--- src/rtl/avst_width_conv.sv ---
// -----------------------------------------------------------------------------
// avst_width_conv
//   Avalon-ST width converter. Converts IN_BYTES-symbol beats to OUT_BYTES-symbol
//   beats for any integer ratio, up or down. It carries sop/eop/channel through
//   and recomputes empty so that it stays accurate for each packet.
//   Symbol 0 is in the MSBs of both data buses.
//
//   DOWN  (IN_BYTES > OUT_BYTES): holds one input beat and emits it as slices,
//         MSB first. A short eop beat emits only the slices that hold valid
//         symbols.
//   UP    (IN_BYTES < OUT_BYTES): packs input beats MSB first into a word. The
//         word closes when it is full or on eop.
//   EQUAL (IN_BYTES == OUT_BYTES): a 1-deep register stage.
//
// Optional feature (compile-time macro AVST_WCOV_ERR_EN):
//   When defined, adds the avst_err port. avst_err is a sticky protocol-error
//   flag set by any of: sop inside a packet, a non-sop beat outside a packet,
//   or nonzero empty without eop. It stays high until reset.
//   When undefined, there is no port and no checking logic.
//
// Ports:
//   clk, reset                clock, synchronous active-high reset
//   avst_in_*                 sink side   (ready/valid/data/empty/sop/eop/channel)
//   avst_out_*                source side (ready/valid/data/empty/sop/eop/channel)
//   avst_err                  sticky protocol error (AVST_WCOV_ERR_EN only)
// -----------------------------------------------------------------------------
module avst_width_conv #(
  parameter  int IN_BYTES  = 64,
  parameter  int OUT_BYTES = 16,
  parameter  int SYM_W     = 8,
  parameter  int CH_W      = 128,
  localparam int IN_EW     = (IN_BYTES  > 1) ? $clog2(IN_BYTES)  : 1,
  localparam int OUT_EW    = (OUT_BYTES > 1) ? $clog2(OUT_BYTES) : 1,
  localparam int IN_W      = IN_BYTES  * SYM_W,
  localparam int OUT_W     = OUT_BYTES * SYM_W
) (
  input  logic              clk,
  input  logic              reset,
  output logic              avst_in_ready,
  input  logic              avst_in_valid,
  input  logic [IN_W-1:0]   avst_in_data,
  input  logic [IN_EW-1:0]  avst_in_empty,
  input  logic              avst_in_sop,
  input  logic              avst_in_eop,
  input  logic [CH_W-1:0]   avst_in_channel,
  input  logic              avst_out_ready,
  output logic              avst_out_valid,
  output logic [OUT_W-1:0]  avst_out_data,
  output logic [OUT_EW-1:0] avst_out_empty,
  output logic              avst_out_sop,
  output logic              avst_out_eop,
`ifdef AVST_WCOV_ERR_EN
  output logic              avst_err,
`endif
  output logic [CH_W-1:0]   avst_out_channel
);

  typedef enum logic {DN_IDLE, DN_DRAIN} dn_state_t;
  typedef enum logic {UP_ACC,  UP_FULL}  up_state_t;

  logic in_fire;
  logic out_fire;

  assign in_fire  = avst_in_valid  && avst_in_ready;
  assign out_fire = avst_out_valid && avst_out_ready;

  generate
    if (IN_BYTES > OUT_BYTES) begin : g_down
      // -----------------------------------------------------------------------
      // DOWN: one held beat drained as up to R slices
      // -----------------------------------------------------------------------
      localparam int R  = IN_BYTES / OUT_BYTES;
      localparam int NW = $clog2(R + 1);

      dn_state_t          state, state_nx;
      logic [IN_W-1:0]    hold_data;
      logic               hold_sop, hold_eop;
      logic [OUT_EW-1:0]  hold_empty;   // empty of the final slice
      logic [CH_W-1:0]    hold_ch;
      logic [NW-1:0]      hold_n;       // slices to emit for the held beat
      logic [NW-1:0]      k;            // current slice index
      logic               last_slice;
      logic [IN_EW:0]     in_valid_syms;
      logic [NW-1:0]      in_n;
      logic [OUT_EW-1:0]  in_last_empty;

      // Slice count and the empty of the final slice, computed at accept time.
      // A non-eop beat is always full width, so it drains all R slices.
      // NOTE: every always_comb output gets a value on every path, here by
      // straight-line assignment, so no latch can be inferred.
      always_comb begin
        in_valid_syms = avst_in_eop ? (IN_EW+1)'(IN_BYTES) - {1'b0, avst_in_empty}
                                    : (IN_EW+1)'(IN_BYTES);
        in_n          = NW'((32'(in_valid_syms) + 32'(OUT_BYTES - 1)) / 32'(OUT_BYTES));
        in_last_empty = OUT_EW'(32'(in_n) * 32'(OUT_BYTES) - 32'(in_valid_syms));
      end

      assign last_slice = (state == DN_DRAIN) && (k == hold_n - NW'(1));

      // State register
      // NOTE: sequential state uses non-blocking assignments, so every flop
      // samples its inputs from before the edge regardless of block order.
      always_ff @(posedge clk) begin
        if (reset) state <= DN_IDLE;
        else       state <= state_nx;
      end

      // Next-state logic
      always_comb begin
        state_nx = state;
        case (state)
          DN_IDLE:  if (in_fire) state_nx = DN_DRAIN;
          DN_DRAIN: if (out_fire && last_slice && !in_fire) state_nx = DN_IDLE;
          default:  state_nx = DN_IDLE;
        endcase
      end

      // Outputs. The next beat is accepted in the same cycle the final slice
      // leaves, so back-to-back beats drain with no bubble.
      always_comb begin
        avst_in_ready    = !reset && ((state == DN_IDLE) || (last_slice && avst_out_ready));
        avst_out_valid   = (state == DN_DRAIN);
        avst_out_data    = hold_data[IN_W-1 - int'(k)*OUT_W -: OUT_W];
        avst_out_sop     = (state == DN_DRAIN) && hold_sop && (k == '0);
        avst_out_eop     = last_slice && hold_eop;
        avst_out_empty   = last_slice ? hold_empty : '0;
        avst_out_channel = hold_ch;
      end

      // Hold register and slice index
      // NOTE: the datapath registers are reset too, because the outputs must
      // read as zero out of reset, not just be marked invalid.
      always_ff @(posedge clk) begin
        if (reset) begin
          hold_data  <= '0;
          hold_sop   <= 1'b0;
          hold_eop   <= 1'b0;
          hold_empty <= '0;
          hold_ch    <= '0;
          hold_n     <= '0;
          k          <= '0;
        end else if (in_fire) begin
          hold_data  <= avst_in_data;
          hold_sop   <= avst_in_sop;
          hold_eop   <= avst_in_eop;
          hold_empty <= in_last_empty;
          hold_ch    <= avst_in_channel;
          hold_n     <= in_n;
          k          <= '0;
        end else if (out_fire) begin
          k <= last_slice ? '0 : k + NW'(1);
        end
      end

    end else if (IN_BYTES < OUT_BYTES) begin : g_up
      // -----------------------------------------------------------------------
      // UP: pack R beats (or fewer, up to eop) into one output word
      // -----------------------------------------------------------------------
      localparam int R  = OUT_BYTES / IN_BYTES;
      localparam int CW = (R > 1) ? $clog2(R) : 1;

      up_state_t          state, state_nx;
      logic [CW-1:0]      cnt;
      logic [OUT_W-1:0]   acc_data, acc_next;
      logic               acc_sop;
      logic [CH_W-1:0]    acc_ch;
      logic               closing;
      logic [OUT_EW-1:0]  close_empty;
      logic [OUT_W-1:0]   word_data;
      logic               word_sop, word_eop;
      logic [OUT_EW-1:0]  word_empty;
      logic [CH_W-1:0]    word_ch;

      // Place the incoming beat into its slot. A new word starts from zero,
      // so the slots of a short final word read as zero.
      always_comb begin
        closing  = avst_in_eop || (cnt == CW'(R - 1));
        acc_next = (cnt == '0) ? '0 : acc_data;
        acc_next[OUT_W-1 - int'(cnt)*IN_W -: IN_W] = avst_in_data;
        close_empty = avst_in_eop
          ? OUT_EW'(OUT_BYTES - ((int'(cnt) + 1) * IN_BYTES - int'(avst_in_empty)))
          : '0;
      end

      // State register
      always_ff @(posedge clk) begin
        if (reset) state <= UP_ACC;
        else       state <= state_nx;
      end

      // Next-state logic: FULL while a closed word waits in the output register
      always_comb begin
        state_nx = state;
        case (state)
          UP_ACC:  if (in_fire && closing) state_nx = UP_FULL;
          UP_FULL: if (out_fire && !(in_fire && closing)) state_nx = UP_ACC;
          default: state_nx = UP_ACC;
        endcase
      end

      // Outputs
      always_comb begin
        avst_in_ready    = !reset && ((state == UP_ACC) || avst_out_ready);
        avst_out_valid   = (state == UP_FULL);
        avst_out_data    = word_data;
        avst_out_sop     = word_sop;
        avst_out_eop     = word_eop;
        avst_out_empty   = word_empty;
        avst_out_channel = word_ch;
      end

      // Accumulator and output word register. sop and channel come from the
      // first beat of the word.
      always_ff @(posedge clk) begin
        if (reset) begin
          cnt        <= '0;
          acc_data   <= '0;
          acc_sop    <= 1'b0;
          acc_ch     <= '0;
          word_data  <= '0;
          word_sop   <= 1'b0;
          word_eop   <= 1'b0;
          word_empty <= '0;
          word_ch    <= '0;
        end else if (in_fire) begin
          if (closing) begin
            word_data  <= acc_next;
            word_sop   <= (cnt == '0) ? avst_in_sop     : acc_sop;
            word_ch    <= (cnt == '0) ? avst_in_channel : acc_ch;
            word_eop   <= avst_in_eop;
            word_empty <= close_empty;
            cnt        <= '0;
          end else begin
            acc_data <= acc_next;
            cnt      <= cnt + CW'(1);
            if (cnt == '0) begin
              acc_sop <= avst_in_sop;
              acc_ch  <= avst_in_channel;
            end
          end
        end
      end

    end else begin : g_equal
      // -----------------------------------------------------------------------
      // EQUAL: single register stage at full throughput
      // -----------------------------------------------------------------------
      logic              valid_q;
      logic [OUT_W-1:0]  data_q;
      logic              sop_q, eop_q;
      logic [OUT_EW-1:0] empty_q;
      logic [CH_W-1:0]   ch_q;

      always_ff @(posedge clk) begin
        if (reset) begin
          valid_q <= 1'b0;
          data_q  <= '0;
          sop_q   <= 1'b0;
          eop_q   <= 1'b0;
          empty_q <= '0;
          ch_q    <= '0;
        end else if (in_fire) begin
          valid_q <= 1'b1;
          data_q  <= avst_in_data;
          sop_q   <= avst_in_sop;
          eop_q   <= avst_in_eop;
          empty_q <= avst_in_empty;
          ch_q    <= avst_in_channel;
        end else if (out_fire) begin
          valid_q <= 1'b0;
        end
      end

      always_comb begin
        avst_in_ready    = !reset && (!valid_q || avst_out_ready);
        avst_out_valid   = valid_q;
        avst_out_data    = data_q;
        avst_out_sop     = sop_q;
        avst_out_eop     = eop_q;
        avst_out_empty   = empty_q;
        avst_out_channel = ch_q;
      end
    end
  endgenerate

`ifdef AVST_WCOV_ERR_EN
  // Input-side packet tracker. It only observes; beats are converted as given.
  logic in_pkt;

  always_ff @(posedge clk) begin
    if (reset) begin
      in_pkt   <= 1'b0;
      avst_err <= 1'b0;
    end else if (in_fire) begin
      if ((avst_in_sop && in_pkt) || (!avst_in_sop && !in_pkt) ||
          ((avst_in_empty != '0) && !avst_in_eop))
        avst_err <= 1'b1;
      in_pkt <= !avst_in_eop;
    end
  end
`endif

endmodule
--- config.mk ---
export PLATFORM = asap7
export DESIGN_NAME = avst_width_conv
export DESIGN_NICKNAME = d
export VERILOG_FILES = /design/src/rtl/avst_width_conv.sv
export SDC_FILE = /design/constraint.sdc
export NUM_CORES = 1
export LEC_CHECK = 0
export BUFFER_PORTS_ARGS = -buffer_cell BUFx2_ASAP7_75t_R
export CAP_MARGIN = 20
export CORE_MARGIN = 1
export CORE_UTILIZATION = 60
export CORNER = BC
export DETAILED_ROUTE_END_ITERATION = 8
export PLACE_DENSITY = 0.95
export SYNTH_ARGS = -nofsm -noshare
export SYNTH_HDL_FRONTEND = slang
export SYNTH_SLANG_ARGS = --single-unit
--- constraint.sdc ---
# times in ps, capacitances in fF
create_clock -name clk -period 750 [get_ports clk]
set_clock_uncertainty 15 [all_clocks]
set_input_delay 225 -clock clk [delete_from_list [all_inputs] [get_ports clk]]
set_output_delay 225 -clock clk [all_outputs]
set_load 0.5 [all_outputs]
Word level (Yosys, flattened, before mapping):

Index checks and enable logic that the tools add are counted.

* add/sub/neg operators: 6
* eq/ne operators: 1
* shift-type cells: 1
* muxes and demuxes: 6
* bitwise logic cells: 1
* reduce and logical (&&, ||, !) cells: 15

Operators with widths (number)
* $shiftx 639x11->128: 1
* $sub 9x10->11 const A: 1
* $logic_and 1x1->1: 10
* $add 7x4->7 const B: 1
* $mux 7: 1
* $sub 7x6->7 const A: 1
* $mux 4: 1
* $sub 1x4->4 const A: 1
* $add 3x1->3 const B: 1
* $eq 3x3->1: 1
* $logic_not 3->1: 1
* $mux 3: 1
* $sub 3x1->3 const B: 1
* $logic_not 1->1: 2
* $mux 1: 2
* $pmux 1 s2: 1
* $reduce_or 2->1: 1
* $logic_or 1x1->1: 1
* $not 1->1: 1

* flip-flop bits (word level): 653
* input port bits: 652
* logic and storage cells: 38

Longest topological paths before layout:

Gate-level depths: netlist of the first run.

* depth after elaboration: 11
* depth in mapped cells: 9
* mapped depth without buffers: 5

Worst setup path before layout of the first run:

Ideal clock, no wire load.

* path kind: input to output
* start point: input avst_out_ready
* end point: output avst_in_ready
* arrival: 330.0 ps
* slack: 180.0 ps
* stages on the path: 6
* path buffers: 2
* path through: INVx1 AOI211x1 BUFx2 BUFx2 NOR2x1 NOR2x1

* cells in the longest elaborated chain, start to end: 3

Ends and longest elaborated chain
* from (decl): line 46 `input logic avst_out_ready,`
* $logic_and 1x1->1: line 121 `avst_in_ready = !reset && ((state == DN_IDLE) || (last_slice && avst_out_ready));`
* $logic_or 1x1->1: line 121
* $logic_and 1x1->1: line 121
* to (decl): line 39 `output logic avst_in_ready,`

Every way passes these cells.

Worst setup path after layout of the first run:

* start point: register g_down.k[0]
* end point: output avst_out_data[87]

* cells in the longest elaborated chain, start to end: 2

Ends and longest elaborated chain
* from (decl): line 81 `logic [NW-1:0] k;`
* from (signal assigned): line 151 `k <= last_slice ? '0 : k + NW'(1);`
* $sub 9x10->11: line 123 `avst_out_data = hold_data[IN_W-1 - int'(k)*OUT_W -: OUT_W];`
* $shiftx 639x11->128: line 123
* to (decl): line 48 `output logic [OUT_W-1:0] avst_out_data,`

Every way passes these cells.

==> results of run 1 <==
-- state kept, by name, summed over array words and instances, names as in the netlist --
register / flops
avst_out_valid: 1
g_down.hold_eop: 1
g_down.k: 3
avst_out_channel: 128
g_down.hold_sop: 1
g_down.hold_empty: 4
g_down.hold_n: 3
g_down.hold_data: 512
-- critical path: cells and delay by family (launching register included) --
family                 cells  cell delay [ps]
AO/OA/AOI/OAI              2              104
buffers and inverters      3               79
flip-flops                 1               45
-- kinds of logic after synthesis --
group                  synth area share [%]
AO/OA/AOI/OAI                          35.3
XOR/XNOR                              0.193
buffers and inverters                  10.1
flip-flops                             38.1
AND/OR/NAND/NOR                        16.3
-- layer usage --
layer | vias up | GRT usage, %
M6 | 0 | 0.0325
M4 | 714 | 8.82
M5 | 12 | 6.95
M7 | - | 0
M2 | 21600 | 35.2
M3 | 4161 | 31.7
M1 | 15300 | -
-- per-stage QoR --
stage | instance area [um2] | utilization [%] | setup slack [ps]
3_3_place_gp | 547 | 66.4 | 159
5_1_grt | 564 | 68.5 | 112
4_1_cts | 564 | 68.5 | 180
3_5_place_dp | 548 | 66.5 | 157
6_report | 564 | 68.5 | 122
2_1_floorplan | 500 | - | 180
-- layout make-up --
| type | count | area, um2 |
|---|---|---|
| tap | 266 | 7.76 |
| sequential | 653 | 191 |
| timing repair buffer | 970 | 73.7 |
| multi-input combinational | 2625 | 259 |
| clock buffer | 54 | 14.7 |
| clock inverter | 9 | 1.68 |
| fill | 3727 | 259 |
| inverter | 390 | 17.1 |
-- power by group --
group	switching, W	internal (W)	total (W)
Clock	0.000497	0.000564	0.00106
Sequential	0.0000771	0.00144	0.00151
Combinational	0.000245	0.000304	0.000549
Total	0.000819	0.00230	0.00312
-- how the worst max path moves through the flow --
stage                              start              endpoint
after CTS                    g_down.k[0]          avst_out_eop
final                        g_down.k[0]     avst_out_data[87]
after detailed placement           reset  g_down.hold_data[41]
after floorplan           avst_out_ready         avst_in_ready
after global placement             reset  g_down.hold_data[41]
after global routing         g_down.k[0]     avst_out_data[87]
-- layout by cell type, fill, tap and decap left out, types with 3 or more instances in the layout --
master	netlist	routed
BUFx3_ASAP7_75t_R	3	28
NAND2x1_ASAP7_75t_R	256	256
DFFHQNx1_ASAP7_75t_R	653	649
NOR2x1_ASAP7_75t_R	658	658
BUFx6f_ASAP7_75t_R	0	24
AND2x2_ASAP7_75t_R	8	7
XOR2x2_ASAP7_75t_R	3	3
OA21x2_ASAP7_75t_R	130	130
BUFx16f_ASAP7_75t_R	0	35
BUFx8_ASAP7_75t_R	0	6
BUFx12_ASAP7_75t_R	0	9
XNOR2x2_ASAP7_75t_R	3	3
INVx1_ASAP7_75t_R	390	389
OA211x2_ASAP7_75t_R	905	905
BUFx4f_ASAP7_75t_R	0	4
BUFx2_ASAP7_75t_R	457	916
DFFHQNx3_ASAP7_75t_R	0	3
AO21x1_ASAP7_75t_R	651	651
==> Implementation_results.wiki, run 1 <==
{| class="wikitable"
! Metric !! Value
|-
| Skew-Pair Late Insertion Delay || 71 ps
|-
| Cell types with the highest counts after synthesis || OA211x2_ASAP7_75t_R (905), NOR2x1_ASAP7_75t_R (658), DFFHQNx1_ASAP7_75t_R (653)
|-
| Number of cells traversed by the worst register-to-register path || 8
|-
| Number of flip-flops and latches in the synthesized netlist || between 600 and 700
|-
| Ports || 916
|-
| DR vias/cell || between 8 and 9
|-
| Die height || 30.9 um
|-
| Area growth syn-to-layout || 12.9%
|-
| Cts bufs inserted || 35
|-
| Worst Max-Slew Pin Slew || around 450 ps
|-
| Wire length of the first global-routing pass || between 20000 and 25000 um
|-
| Slowest stage cell, crit path || OA211x2_ASAP7_75t_R
|-
| Top FF cell, synth || DFFHQNx1_ASAP7_75t_R
|-
| M4 Routed Length || about 2500 um
|-
| Hold wc startpoint || g_down.hold_data[172]
|-
| Post-route clock period utilization || 83.7%
|-
| Pin count of the biggest net entering global routing || 173
|-
| Proportion of netlist area held by the largest area contributor || 38.1%
|-
| RSZ-0062 raised after global routing || false
|-
| Buffer depth of the longest clock path || 3
|-
| Portion of the post-synthesis area used by sequential elements || 38.1%
|-
| Clock sink count || between 600 and 700
|-
| Critical Path Max Stage Delay || about 84 ps
|-
| Top metal layer carrying routed signals || M6
|-
| Final net count || ~5300
|-
| Min Hold Slack || about 36 ps
|-
| Violations in the final reports || max-slew violations
|-
| Main area contributors after synthesis || DFFHQNx1_ASAP7_75t_R (38%), OA211x2_ASAP7_75t_R (21%), NOR2x1_ASAP7_75t_R (12%), AO21x1_ASAP7_75t_R (11%), BUFx2_ASAP7_75t_R (6.7%)
|-
| Number of rows created at floorplan || roughly 110
|-
| Remaining max-slew budget at the tightest pin || -40.0%
|-
| Mapped Area || about 500 um2
|-
| Initial DRT Pass Iterations || 6
|-
| Postcts setup bufs || 0
|-
| Final instance count without filler cells || roughly 5000
|-
| CTS tree || built
|-
| Post-synthesis average cell area || between 0.1 and 0.15 um2
|-
| Number of global-route vias before repair || between 30000 and 40000
|-
| Crit path capture type || output pin
|-
| Die extent in x || around 31 um
|-
| Syn nets || ~4800
|-
| Core Footprint || between 800 and 900 um2
|-
| CTS HTree Levels || 2
|-
| Synth area leader || DFFHQNx1_ASAP7_75t_R
|-
| Routed M2 length || slightly above 4000 um
|-
| Library cells used by synthesis || 20
|-
| Total grt overflow || 0
|-
| IR Drop Worst-Case VDD || ~2.7 mV
|-
| Final count of hold timing violations || 0
|-
| R2r endpoint || avst_out_channel[33]
|-
| Placed Cells || 4904
|-
| Die footprint || ~950 um2
|-
| GRT Util Overall || between 15 and 20%
|-
| Proportion of register bits with asynchronous set or reset after synthesis || 0%
|-
| Max-cap violations || 0
|-
| Clock input transition at the sequential cells of the worst setup and hold paths || approximately 20 ps
|-
| Data arrival, critical path || 388 ps
|-
| Initial Utilization || 60.7%
|-
| Starting DRC count in detailed routing || 1650
|-
| Outcome || complete, but fails checks
|-
| CP max FO || 88
|-
| Reg-to-reg critical path startpoint || g_down.k[0]
|-
| Detail Route M3 WL || around 6400 um
|-
| Routed length per placed instance || 2.83 um
|-
| Total Power || ~0.0031 W
|-
| WS Path Type || reg2out
|-
| Critical path data required time || ~510 ps
|-
| Layout cell share with drive strength beyond 1 || between 40% and 50%
|-
| DRT antenna net count || 0
|-
| Leakage power || 374 nW
|-
| Number of max-slew violations in the final report || 337
|-
| Number of antenna cells inserted || 0
|-
| Fin Setup TNS || 0 ps
|-
| Power per cell area || 5540 mW/mm2
|-
| Min-Delay Endpoint || g_down.hold_data[172]
|-
| Reg-to-reg setup timing slack || around 170 ps
|-
| Final min period || ~630 ps
|-
| Count of synthesis-stage warnings from yosys || 1
|-
| Maximum clock frequency || around 1600 MHz
|-
| PostCTS Resize Cnt || 0
|-
| Cell with the most instances after synthesis || OA211x2_ASAP7_75t_R
|-
| Count of mapped cells out of synthesis || about 4100
|-
| Routed Wire Length || ~14000 um
|-
| Final count of negative-setup-slack endpoints || 0
|-
| Via count || ~42000
|-
| Drc violations || 0
|-
| Critical path startpoint category || flop
|-
| Clock root buffer || BUFx8_ASAP7_75t_R
|-
| Min-Delay Path Depth || 2
|-
| HP Class || reg2reg
|-
| HPWL Detailed || about 9500 um
|-
| RePlAce Congestion || 0.633
|-
| Worst path cell trace || INVx2 > BUFx6f > OA211x2 > OA21x2 > BUFx2
|-
| # port buffers || 915
|-
| Post-cts hold buffer count || 0
|}
No activity file was read; power rests on OpenSTA's default activity.
==> run 2, diff against run 1 <==
--- a/config.mk
+++ b/config.mk
@@ -8,10 +8,10 @@
 export BUFFER_PORTS_ARGS = -buffer_cell BUFx2_ASAP7_75t_R
 export CAP_MARGIN = 20
 export CORE_MARGIN = 1
-export CORE_UTILIZATION = 60
+export CORE_UTILIZATION = 50
 export CORNER = BC
 export DETAILED_ROUTE_END_ITERATION = 8
-export PLACE_DENSITY = 0.95
+export PLACE_DENSITY = 0.91
 export SYNTH_ARGS = -nofsm -noshare
 export SYNTH_HDL_FRONTEND = slang
 export SYNTH_SLANG_ARGS = --single-unit
==> constraint.sdc (replaced) <==
# times in ps, capacitances in fF
create_clock -name clk -period 564 [get_ports clk]
set_clock_uncertainty 15 [all_clocks]
set_input_delay 169.2 -clock clk [delete_from_list [all_inputs] [get_ports clk]]
set_output_delay 169.2 -clock clk [all_outputs]
set_load 0.5 [all_outputs]
==> run 2 against run 1 <==
Compared with the run above: the flow still finishes with violations (max-slew violations); die area up 19%; routed wire length up 2.1%; global-route usage down 2.4 points; critical path depth unchanged; final area up 0.30%; final cell count up 0.85%; largest power group unchanged.
==> Implementation_results.wiki, run 2 (synthesis results as in run 1) <==
{| class="wikitable"
! Metric !! Value
|-
| Routed length per placed instance || 2.86 um (+1.2%)
|-
| RePlAce Congestion || 0.632 (about the same)
|-
| Leakage power || 375 nW (+0.28%)
|-
| Number of antenna cells inserted || 0 (unchanged)
|-
| IR Drop Worst-Case VDD || 4.04 mV (+49%)
|-
| Worst Path Buf+Inv || 3 (unchanged)
|-
| Total grt overflow || 0 (unchanged)
|-
| # port buffers || 915 (unchanged)
|-
| Starting DRC count in detailed routing || 1458 (-12%)
|-
| RSZ-0062 raised after global routing || false
|-
| Cell family with the largest share of critical-path delay || compound AO/OA/AOI/OAI gates
|-
| Critical path data required time || 380 ps (-130 ps)
|-
| PostCTS Resize Cnt || 0 (unchanged)
|-
| CP max FO || 75 (-15%)
|-
| Worst Max-Slew Pin Slew || 422 ps (-26.1 ps)
|-
| Layout cell share with drive strength beyond 1 || 44.6% (+0.20 points)
|-
| Post-cts hold buffer count || 0 (unchanged)
|-
| Ports || 916 (unchanged)
|-
| Leading cell type in the layout, fill and taps excluded || BUFx2_ASAP7_75t_R
|-
| Detail Route M3 WL || 6630 um (+2.8%)
|-
| Slowest stage cell, crit path || OA211x2_ASAP7_75t_R
|-
| Internal power || 0.00303 W (+31%)
|-
| Register ranked first by flip-flop count || g_down.hold_data
|-
| Clock sink count || 653 (unchanged)
|-
| Routed M2 length || 4330 um (+4.9%)
|-
| Area growth syn-to-layout || 13.2%
|-
| Crit path capture type || output pin
|-
| Initial DRT Pass Iterations || 6 (unchanged)
|-
| CTS tree || built
|-
| Routed Wire Length || 14300 um (+2.1%)
|-
| Drc violations || 0 (unchanged)
|-
| Most frequent cells in the layout || BUFx2_ASAP7_75t_R (920), OA211x2_ASAP7_75t_R (905), NOR2x1_ASAP7_75t_R (658)
|-
| Maximum clock frequency || approximately 1800 MHz
|-
| Number of global-route vias before repair || 36300 (-1.1%)
|-
| Max-cap violations || 0 (unchanged)
|-
| Final min period || between 500 and 600 ps
|-
| Cts bufs inserted || 36 (+2.9%)
|-
| Power share of the clock group || 33.3% (-0.7 points)
|-
| Buffer depth of the longest clock path || 3 (unchanged)
|-
| Fin Setup TNS || 0 ps (unchanged)
|-
| M4 Routed Length || 2570 um (+3.1%)
|-
| Initial Utilization || 50.6% (-10 points)
|-
| Final net count || 5343 (+0.30%)
|-
| Pin count of the biggest net entering global routing || 178 (+2.9%)
|-
| Net switching component of the power || 0.00109 W (+33%)
|-
| Combinational share of power || 17.7% (about the same)
|-
| Post-route core utilization || 57.3% (-11 points)
|-
| Final count of negative-setup-slack endpoints || 0 (unchanged)
|-
| Worst path cell trace || BUFx6f > BUFx16f > OA211x2 > OA21x2 > BUFx2
|-
| DRT antenna net count || 0 (unchanged)
|-
| Clock input transition at the sequential cells of the worst setup and hold paths || 16 ps (-4 ps)
|-
| Die footprint || 0.00113 mm2 (+19%)
|-
| Via count || 41500 (-0.67%)
|-
| WS Path Type || reg2out
|-
| Number of rows created at floorplan || 116 (+9.4%)
|-
| Violations in the final reports || max-slew violations
|-
| DR vias/cell || 8.29 (-1.5%)
|-
| Postcts setup bufs || 0 (unchanged)
|-
| Net switching fraction of the power || 26.4% (+0.21 points)
|-
| Die height || 33.6 um (+8.9%)
|-
| Data arrival, critical path || 366 ps (-22 ps)
|-
| Outcome || complete, but fails checks
|-
| Die extent in x || 33.6 um (+8.9%)
|-
| Critical Path Max Stage Delay || 74 ps (-10 ps)
|-
| Core Footprint || 988 um2 (+20%)
|-
| Power per cell area || 7270 mW/mm2 (+31%)
|-
| Post-route clock period utilization || 97.6%
|-
| Remaining max-slew budget at the tightest pin || -31.8% (+8.2 points)
|-
| Number of max-slew violations in the final report || 337 (unchanged)
|-
| CTS HTree Levels || 2 (unchanged)
|-
| Critical path startpoint category || flop
|-
| Flip-flop count of the largest register, all copies and words added || 512 (unchanged)
|-
| Wire length of the first global-routing pass || 20500 um (-0.36%)
|-
| Final count of hold timing violations || 0 (unchanged)
|-
| Sequential share of power || 49.0% (+0.5 points)
|-
| GRT Util Overall || 14.3% (-2.4 points)
|-
| HPWL Detailed || 9830 um (+3.2%)
|-
| Clock root buffer || BUFx8_ASAP7_75t_R
|-
| HP Class || reg2reg
|-
| Skew-Pair Late Insertion Delay || 74 ps (+3 ps)
|-
| Reg-to-reg setup timing slack || 97 ps (-75 ps)
|}
-- run 2: cell type report --
class | instances | area [um2]
clock buffers | 55 | 14.2
clock inverters | 10 | 1.43
fillers | 4552 | 422
inverters | 390 | 17.1
multi-input cells | 2625 | 259
flip-flops and latches | 653 | 191
well taps | 291 | 8.49
repair buffers | 985 | 75.4
-- run 2: final timing paths --
kind,depth (start not counted),from,endpoint
max,5,g_down.k[0],avst_out_data[68]
max reg2reg,7,g_down.k[1],g_down.hold_data[453]
min,2,g_down.hold_data[233],g_down.hold_data[233]
min reg2reg,2,g_down.hold_data[233],g_down.hold_data[233]
-- run 2: tightest hold or removal path, stage by stage, from the launching register on --
cell	delay, ps
DFFHQNx1_ASAP7_75t_R	39
NOR2x1_ASAP7_75t_R	9
AO21x1_ASAP7_75t_R	14
-- run 2: power by group through the flow --
stage	Combinational (W)	Clock [W]	Sequential, W
detailed placement	0.000715	0	0.00207
global route	0.000753	0.00141	0.00202
CTS	0.000717	0.00137	0.00202
floorplan	0.000515	0	0.00206
global placement	0.000710	0	0.00207
finish	0.000729	0.00137	0.00202
-- run 2: routing by layer --
layer,up-vias,part of all wire [%],GRT usage (%)
M3,4039,46,27.8
M1,15300,-,-
M5,6,5.6,4.54
M2,21500,30,30.8
M4,664,18,7.06
M6,2,0.0070,0.00551
M7,-,0.070,0.0843
-- run 2: metrics by stage --
stage               hold WS [ps]  setup WS, ps  cell area (um2)  cells  total power, W
floorplan                   34.0           106              500   4128         0.00257
global placement            35.2           110              549   4940         0.00278
global route                36.6          17.3              566   5009         0.00419
detailed placement          35.1           106              549   4940         0.00278
finish                      35.8          13.7              566   5009         0.00412
CTS                         35.9          60.1              565   5005         0.00410
==> run 3, diff against run 2 <==
--- a/config.mk
+++ b/config.mk
@@ -5,13 +5,15 @@
 export SDC_FILE = /design/constraint.sdc
 export NUM_CORES = 1
 export LEC_CHECK = 0
+export ABC_AREA = 1
 export BUFFER_PORTS_ARGS = -buffer_cell BUFx2_ASAP7_75t_R
 export CAP_MARGIN = 20
 export CORE_MARGIN = 1
-export CORE_UTILIZATION = 50
+export CORE_UTILIZATION = 56
 export CORNER = BC
 export DETAILED_ROUTE_END_ITERATION = 8
-export PLACE_DENSITY = 0.91
+export PLACE_DENSITY = 0.95
+export SETUP_SLACK_MARGIN = 2.0
 export SYNTH_ARGS = -nofsm -noshare
 export SYNTH_HDL_FRONTEND = slang
 export SYNTH_SLANG_ARGS = --single-unit
==> constraint.sdc (replaced) <==
# times in ps, capacitances in fF
create_clock -name clk -period 614 [get_ports clk]
set_clock_uncertainty 15 [all_clocks]
set_input_delay 184.2 -clock clk [delete_from_list [all_inputs] [get_ports clk]]
set_output_delay 184.2 -clock clk [all_outputs]
set_load 0.5 [all_outputs]
==> run 3 against run 2 <==
Compared with the run above: the flow now finishes without violations; worst hold slack worse by 2.6 ps; sequential share of layout area shrank 1.4 points; sequential power shrank 9%; final cell count rose by 7.9%; worst setup slack got worse by 13 ps; largest cell class unchanged; critical path type unchanged; via count shrank 7.8%; non-clock buffer count up 12; first-iteration DRC count shrank 47%; clock power shrank 8%; routed wire length fell by 5.7%; global-route usage is 0.82 points higher.
==> Implementation_results.wiki, run 3 <==
{| class="wikitable"
! Metric !! Value
|-
| Outcome || finished clean
|-
| Number of cells traversed by the worst register-to-register path || 10 (+3)
|-
| Min-Delay Path Depth || 2 (unchanged)
|-
| Reg-to-reg critical path startpoint || g_down.k[0]
|-
| Fin Setup TNS || 0 ps (unchanged)
|-
| Area growth syn-to-layout || 14.9%
|-
| Die footprint || 0.00104 mm2 (-7.8%)
|-
| Core Footprint || 906 um2 (-8.2%)
|-
| Proportion of register bits with asynchronous set or reset after synthesis || 0% (unchanged)
|-
| Ports || 916 (unchanged)
|-
| HP Class || reg2reg
|-
| Max-cap violations || 0 (unchanged)
|-
| Die height || 32.3 um (-4.0%)
|-
| Min-Delay Endpoint || g_down.hold_empty[1]
|-
| Routed Wire Length || 13500 um (-5.7%)
|-
| HPWL Detailed || 9850 um (+0.18%)
|-
| RePlAce Congestion || 0.627 (-0.85%)
|-
| Clock root buffer || BUFx8_ASAP7_75t_R
|-
| Post-route clock period utilization || 99.9%
|-
| Mapped Area || 513 um2 (+2.7%)
|-
| DRT antenna net count || 0 (unchanged)
|-
| Data arrival, critical path || 414 ps (+48 ps)
|-
| Number of antenna cells inserted || 0 (unchanged)
|-
| Most frequent cells in the layout || NAND2x1_ASAP7_75t_R (1936), BUFx2_ASAP7_75t_R (920), NOR2x1_ASAP7_75t_R (666)
|-
| Remaining max-slew budget at the tightest pin || 20.5% (+52 points)
|-
| Final count of hold timing violations || 0 (unchanged)
|-
| Drc violations || 0 (unchanged)
|-
| Worst Max-Slew Pin Slew || 255 ps (-167 ps)
|-
| Total grt overflow || 0 (unchanged)
|-
| Leakage power || 373 nW (-0.45%)
|-
| Final min period || around 610 ps
|-
| CP max FO || 69 (-8.0%)
|-
| Min Hold Slack || 33.3 ps (-2.55 ps)
|-
| Critical path data required time || 415 ps (+35 ps)
|-
| Maximum clock frequency || between 1500 and 2000 MHz
|-
| Crit path capture type || output pin
|-
| Number of global-route vias before repair || 36300 (+0.014%)
|-
| Syn nets || 5039 (+5.4%)
|-
| Cell with the most instances after synthesis || NAND2x1_ASAP7_75t_R
|-
| Buffer depth of the longest clock path || 3 (unchanged)
|-
| Final net count || 5756 (+7.7%)
|-
| Number of rows created at floorplan || 111 (-4.3%)
|-
| Clock sink count || 653 (unchanged)
|-
| Power per cell area || 6440 mW/mm2 (-11%)
|-
| Synth area leader || DFFHQNx1_ASAP7_75t_R
|-
| Count of mapped cells out of synthesis || 4387 (+6.3%)
|-
| Pin count of the biggest net entering global routing || 101 (-43%)
|-
| Post-cts hold buffer count || 0 (unchanged)
|-
| RSZ-0062 raised after global routing || false
|-
| Register ranked first by flip-flop count || g_down.hold_data
|-
| Flip-flop count of the largest register, all copies and words added || 512 (unchanged)
|-
| WS Path Type || reg2out
|-
| Reg-to-reg setup timing slack || 161 ps (+64 ps)
|-
| Proportion of netlist area held by the largest area contributor || 37.1% (-1.0 points)
|-
| CTS tree || built
|-
| Starting DRC count in detailed routing || 778 (-47%)
|-
| # port buffers || 915 (unchanged)
|-
| Portion of the post-synthesis area used by sequential elements || 37.1% (-1.0 points)
|-
| R2r endpoint || g_down.hold_data[6]
|-
| GRT Util Overall || 15.1% (+0.82 points)
|-
| Routed length per placed instance || 2.50 um (-13%)
|-
| CTS HTree Levels || 2 (unchanged)
|-
| Initial DRT Pass Iterations || 4 (-2)
|-
| Fill cell instance count of the final layout || 4090 (-10%)
|-
| Skew-Pair Late Insertion Delay || 73 ps (about the same)
|-
| IR Drop Worst-Case VDD || 2.81 mV (-31%)
|-
| Count of synthesis-stage warnings from yosys || 1 (unchanged)
|-
| DR vias/cell || 7.08 (-15%)
|-
| Initial Utilization || 56.7% (+6.1 points)
|-
| Wire length of the first global-routing pass || 20000 um (-2.5%)
|-
| Hold wc startpoint || g_down.hold_empty[1]
|-
| Main area contributors after synthesis || DFFHQNx1_ASAP7_75t_R (37%), NAND2x1_ASAP7_75t_R (33%), NOR2x1_ASAP7_75t_R (11%), AO21x1_ASAP7_75t_R (8.7%), BUFx2_ASAP7_75t_R (4.1%)
|-
| Leading cell type in the layout, fill and taps excluded || NAND2x1_ASAP7_75t_R
|-
| Library cells used by synthesis || 20 (unchanged)
|-
| Cts bufs inserted || 35 (-2.8%)
|-
| Clock input transition at the sequential cells of the worst setup and hold paths || 14 ps (-2 ps)
|-
| Post-synthesis average cell area || 0.117 um2 (-3.3%)
|-
| Critical path startpoint category || flop
|-
| Layout cell share with drive strength beyond 1 || 21.2% (-23 points)
|-
| Cell types with the highest counts after synthesis || NAND2x1_ASAP7_75t_R (1937), NOR2x1_ASAP7_75t_R (666), DFFHQNx1_ASAP7_75t_R (653)
|-
| Die extent in x || 32.3 um (-4.0%)
|-
| Final count of negative-setup-slack endpoints || 0 (unchanged)
|-
| Number of max-slew violations in the final report || 0 (-100%)
|-
| Top FF cell, synth || DFFHQNx1_ASAP7_75t_R
|-
| Via count || 38300 (-7.8%)
|-
| Number of flip-flops and latches in the synthesized netlist || 653 (unchanged)
|}
run 3: cell count changes after synthesis, sizes merged, moves of 126 or more:
| cell | before | now |
|---|---|---|
| AO21 | 651 | 513 |
| AOI21 | 0 | 134 |
| BUF | 460 | 317 |
| INV | 390 | 139 |
| NAND2 | 256 | 1937 |
| OA21 | 130 | 4 |
| OA211 | 905 | 0 |
run 3: area by class of cell:
type / count / area, um2 / area share [%]
Timing Repair Buffer: 997 / 77.0 / 13.1
Inverter: 139 / 6.21 / 1.05
Clock inverter: 7 / 0.948 / 0.161
Sequential cell: 653 / 190 / 32.3
Clock buffer: 55 / 14.5 / 2.46
Tap cell: 278 / 8.11 / 1.37
Multi-Input combinational cell: 3278 / 292 / 49.6
run 3: worst max-delay path by stage:
stage               slack [ps]        start                end
CTS                         40  g_down.k[0]  avst_out_data[51]
global placement           118        reset      avst_in_ready
global route                 5  g_down.k[0]  avst_out_data[51]
floorplan                  200        reset      avst_in_ready
finish                     0.5  g_down.k[0]  avst_out_data[51]
detailed placement         120        reset      avst_in_ready
run 3: critical path: stages (launching register included):
cell	delay, ps
DFFHQNx3_ASAP7_75t_R	80
INVx5_ASAP7_75t_R	19
BUFx16f_ASAP7_75t_R	23
BUFx4f_ASAP7_75t_R	54
AO21x1_ASAP7_75t_R	22
AO21x1_ASAP7_75t_R	22
AOI21x1_ASAP7_75t_R	11
BUFx2_ASAP7_75t_R	16
run 3: cells by family after synthesis:
family,Yosys count,share of synthesized area (%)
XOR/XNOR,8,0.250
AO/OA/AOI/OAI,660,12.2
flip-flops,653,37.1
buffers and inverters,456,5.97
AND/OR/NAND/NOR,2610,44.5
run 3: timing repair:
item                       in CTS  in global routing
gates resized for setup         0                  1
setup buffers                   0                  1
setup endpoints to repair       0                 13
run 3: through the flow:
| step | power, W | cell area, um2 | cells | util (%) | worst slack (ps) |
|---|---|---|---|---|---|
| 2_1_floorplan | 0.00235 | 513 | 4387 | - | 200 |
| 3_3_place_gp | 0.00257 | 574 | 5343 | 63.3 | 118 |
| 3_5_place_dp | 0.00257 | 574 | 5343 | 63.3 | 120 |
| 4_1_cts | 0.00379 | 589 | 5405 | 65.0 | 40.4 |
| 5_1_grt | 0.00387 | 590 | 5407 | 65.1 | 4.78 |
| 6_report | 0.00380 | 590 | 5407 | 65.1 | 0.542 |
run 3: per-layer routing:
metal | vias up | GRT usage [%] | part of all wire, % | wire, um
M7 | - | 0 | 0 | 0
M6 | 4 | 0.0953 | 0.074 | 10
M5 | 12 | 6.61 | 7.7 | 1040
M4 | 644 | 7.77 | 16 | 2220
M3 | 2996 | 28.9 | 45 | 6130
M2 | 19800 | 31.2 | 30 | 4120
M1 | 14800 | - | - | -
run 3: power breakdown:
part,switching (W),leakage [nW],internal [W]
clock network,0.000593,15.0,0.000672
registers,0.0000873,106,0.00175
logic,0.000378,252,0.000316
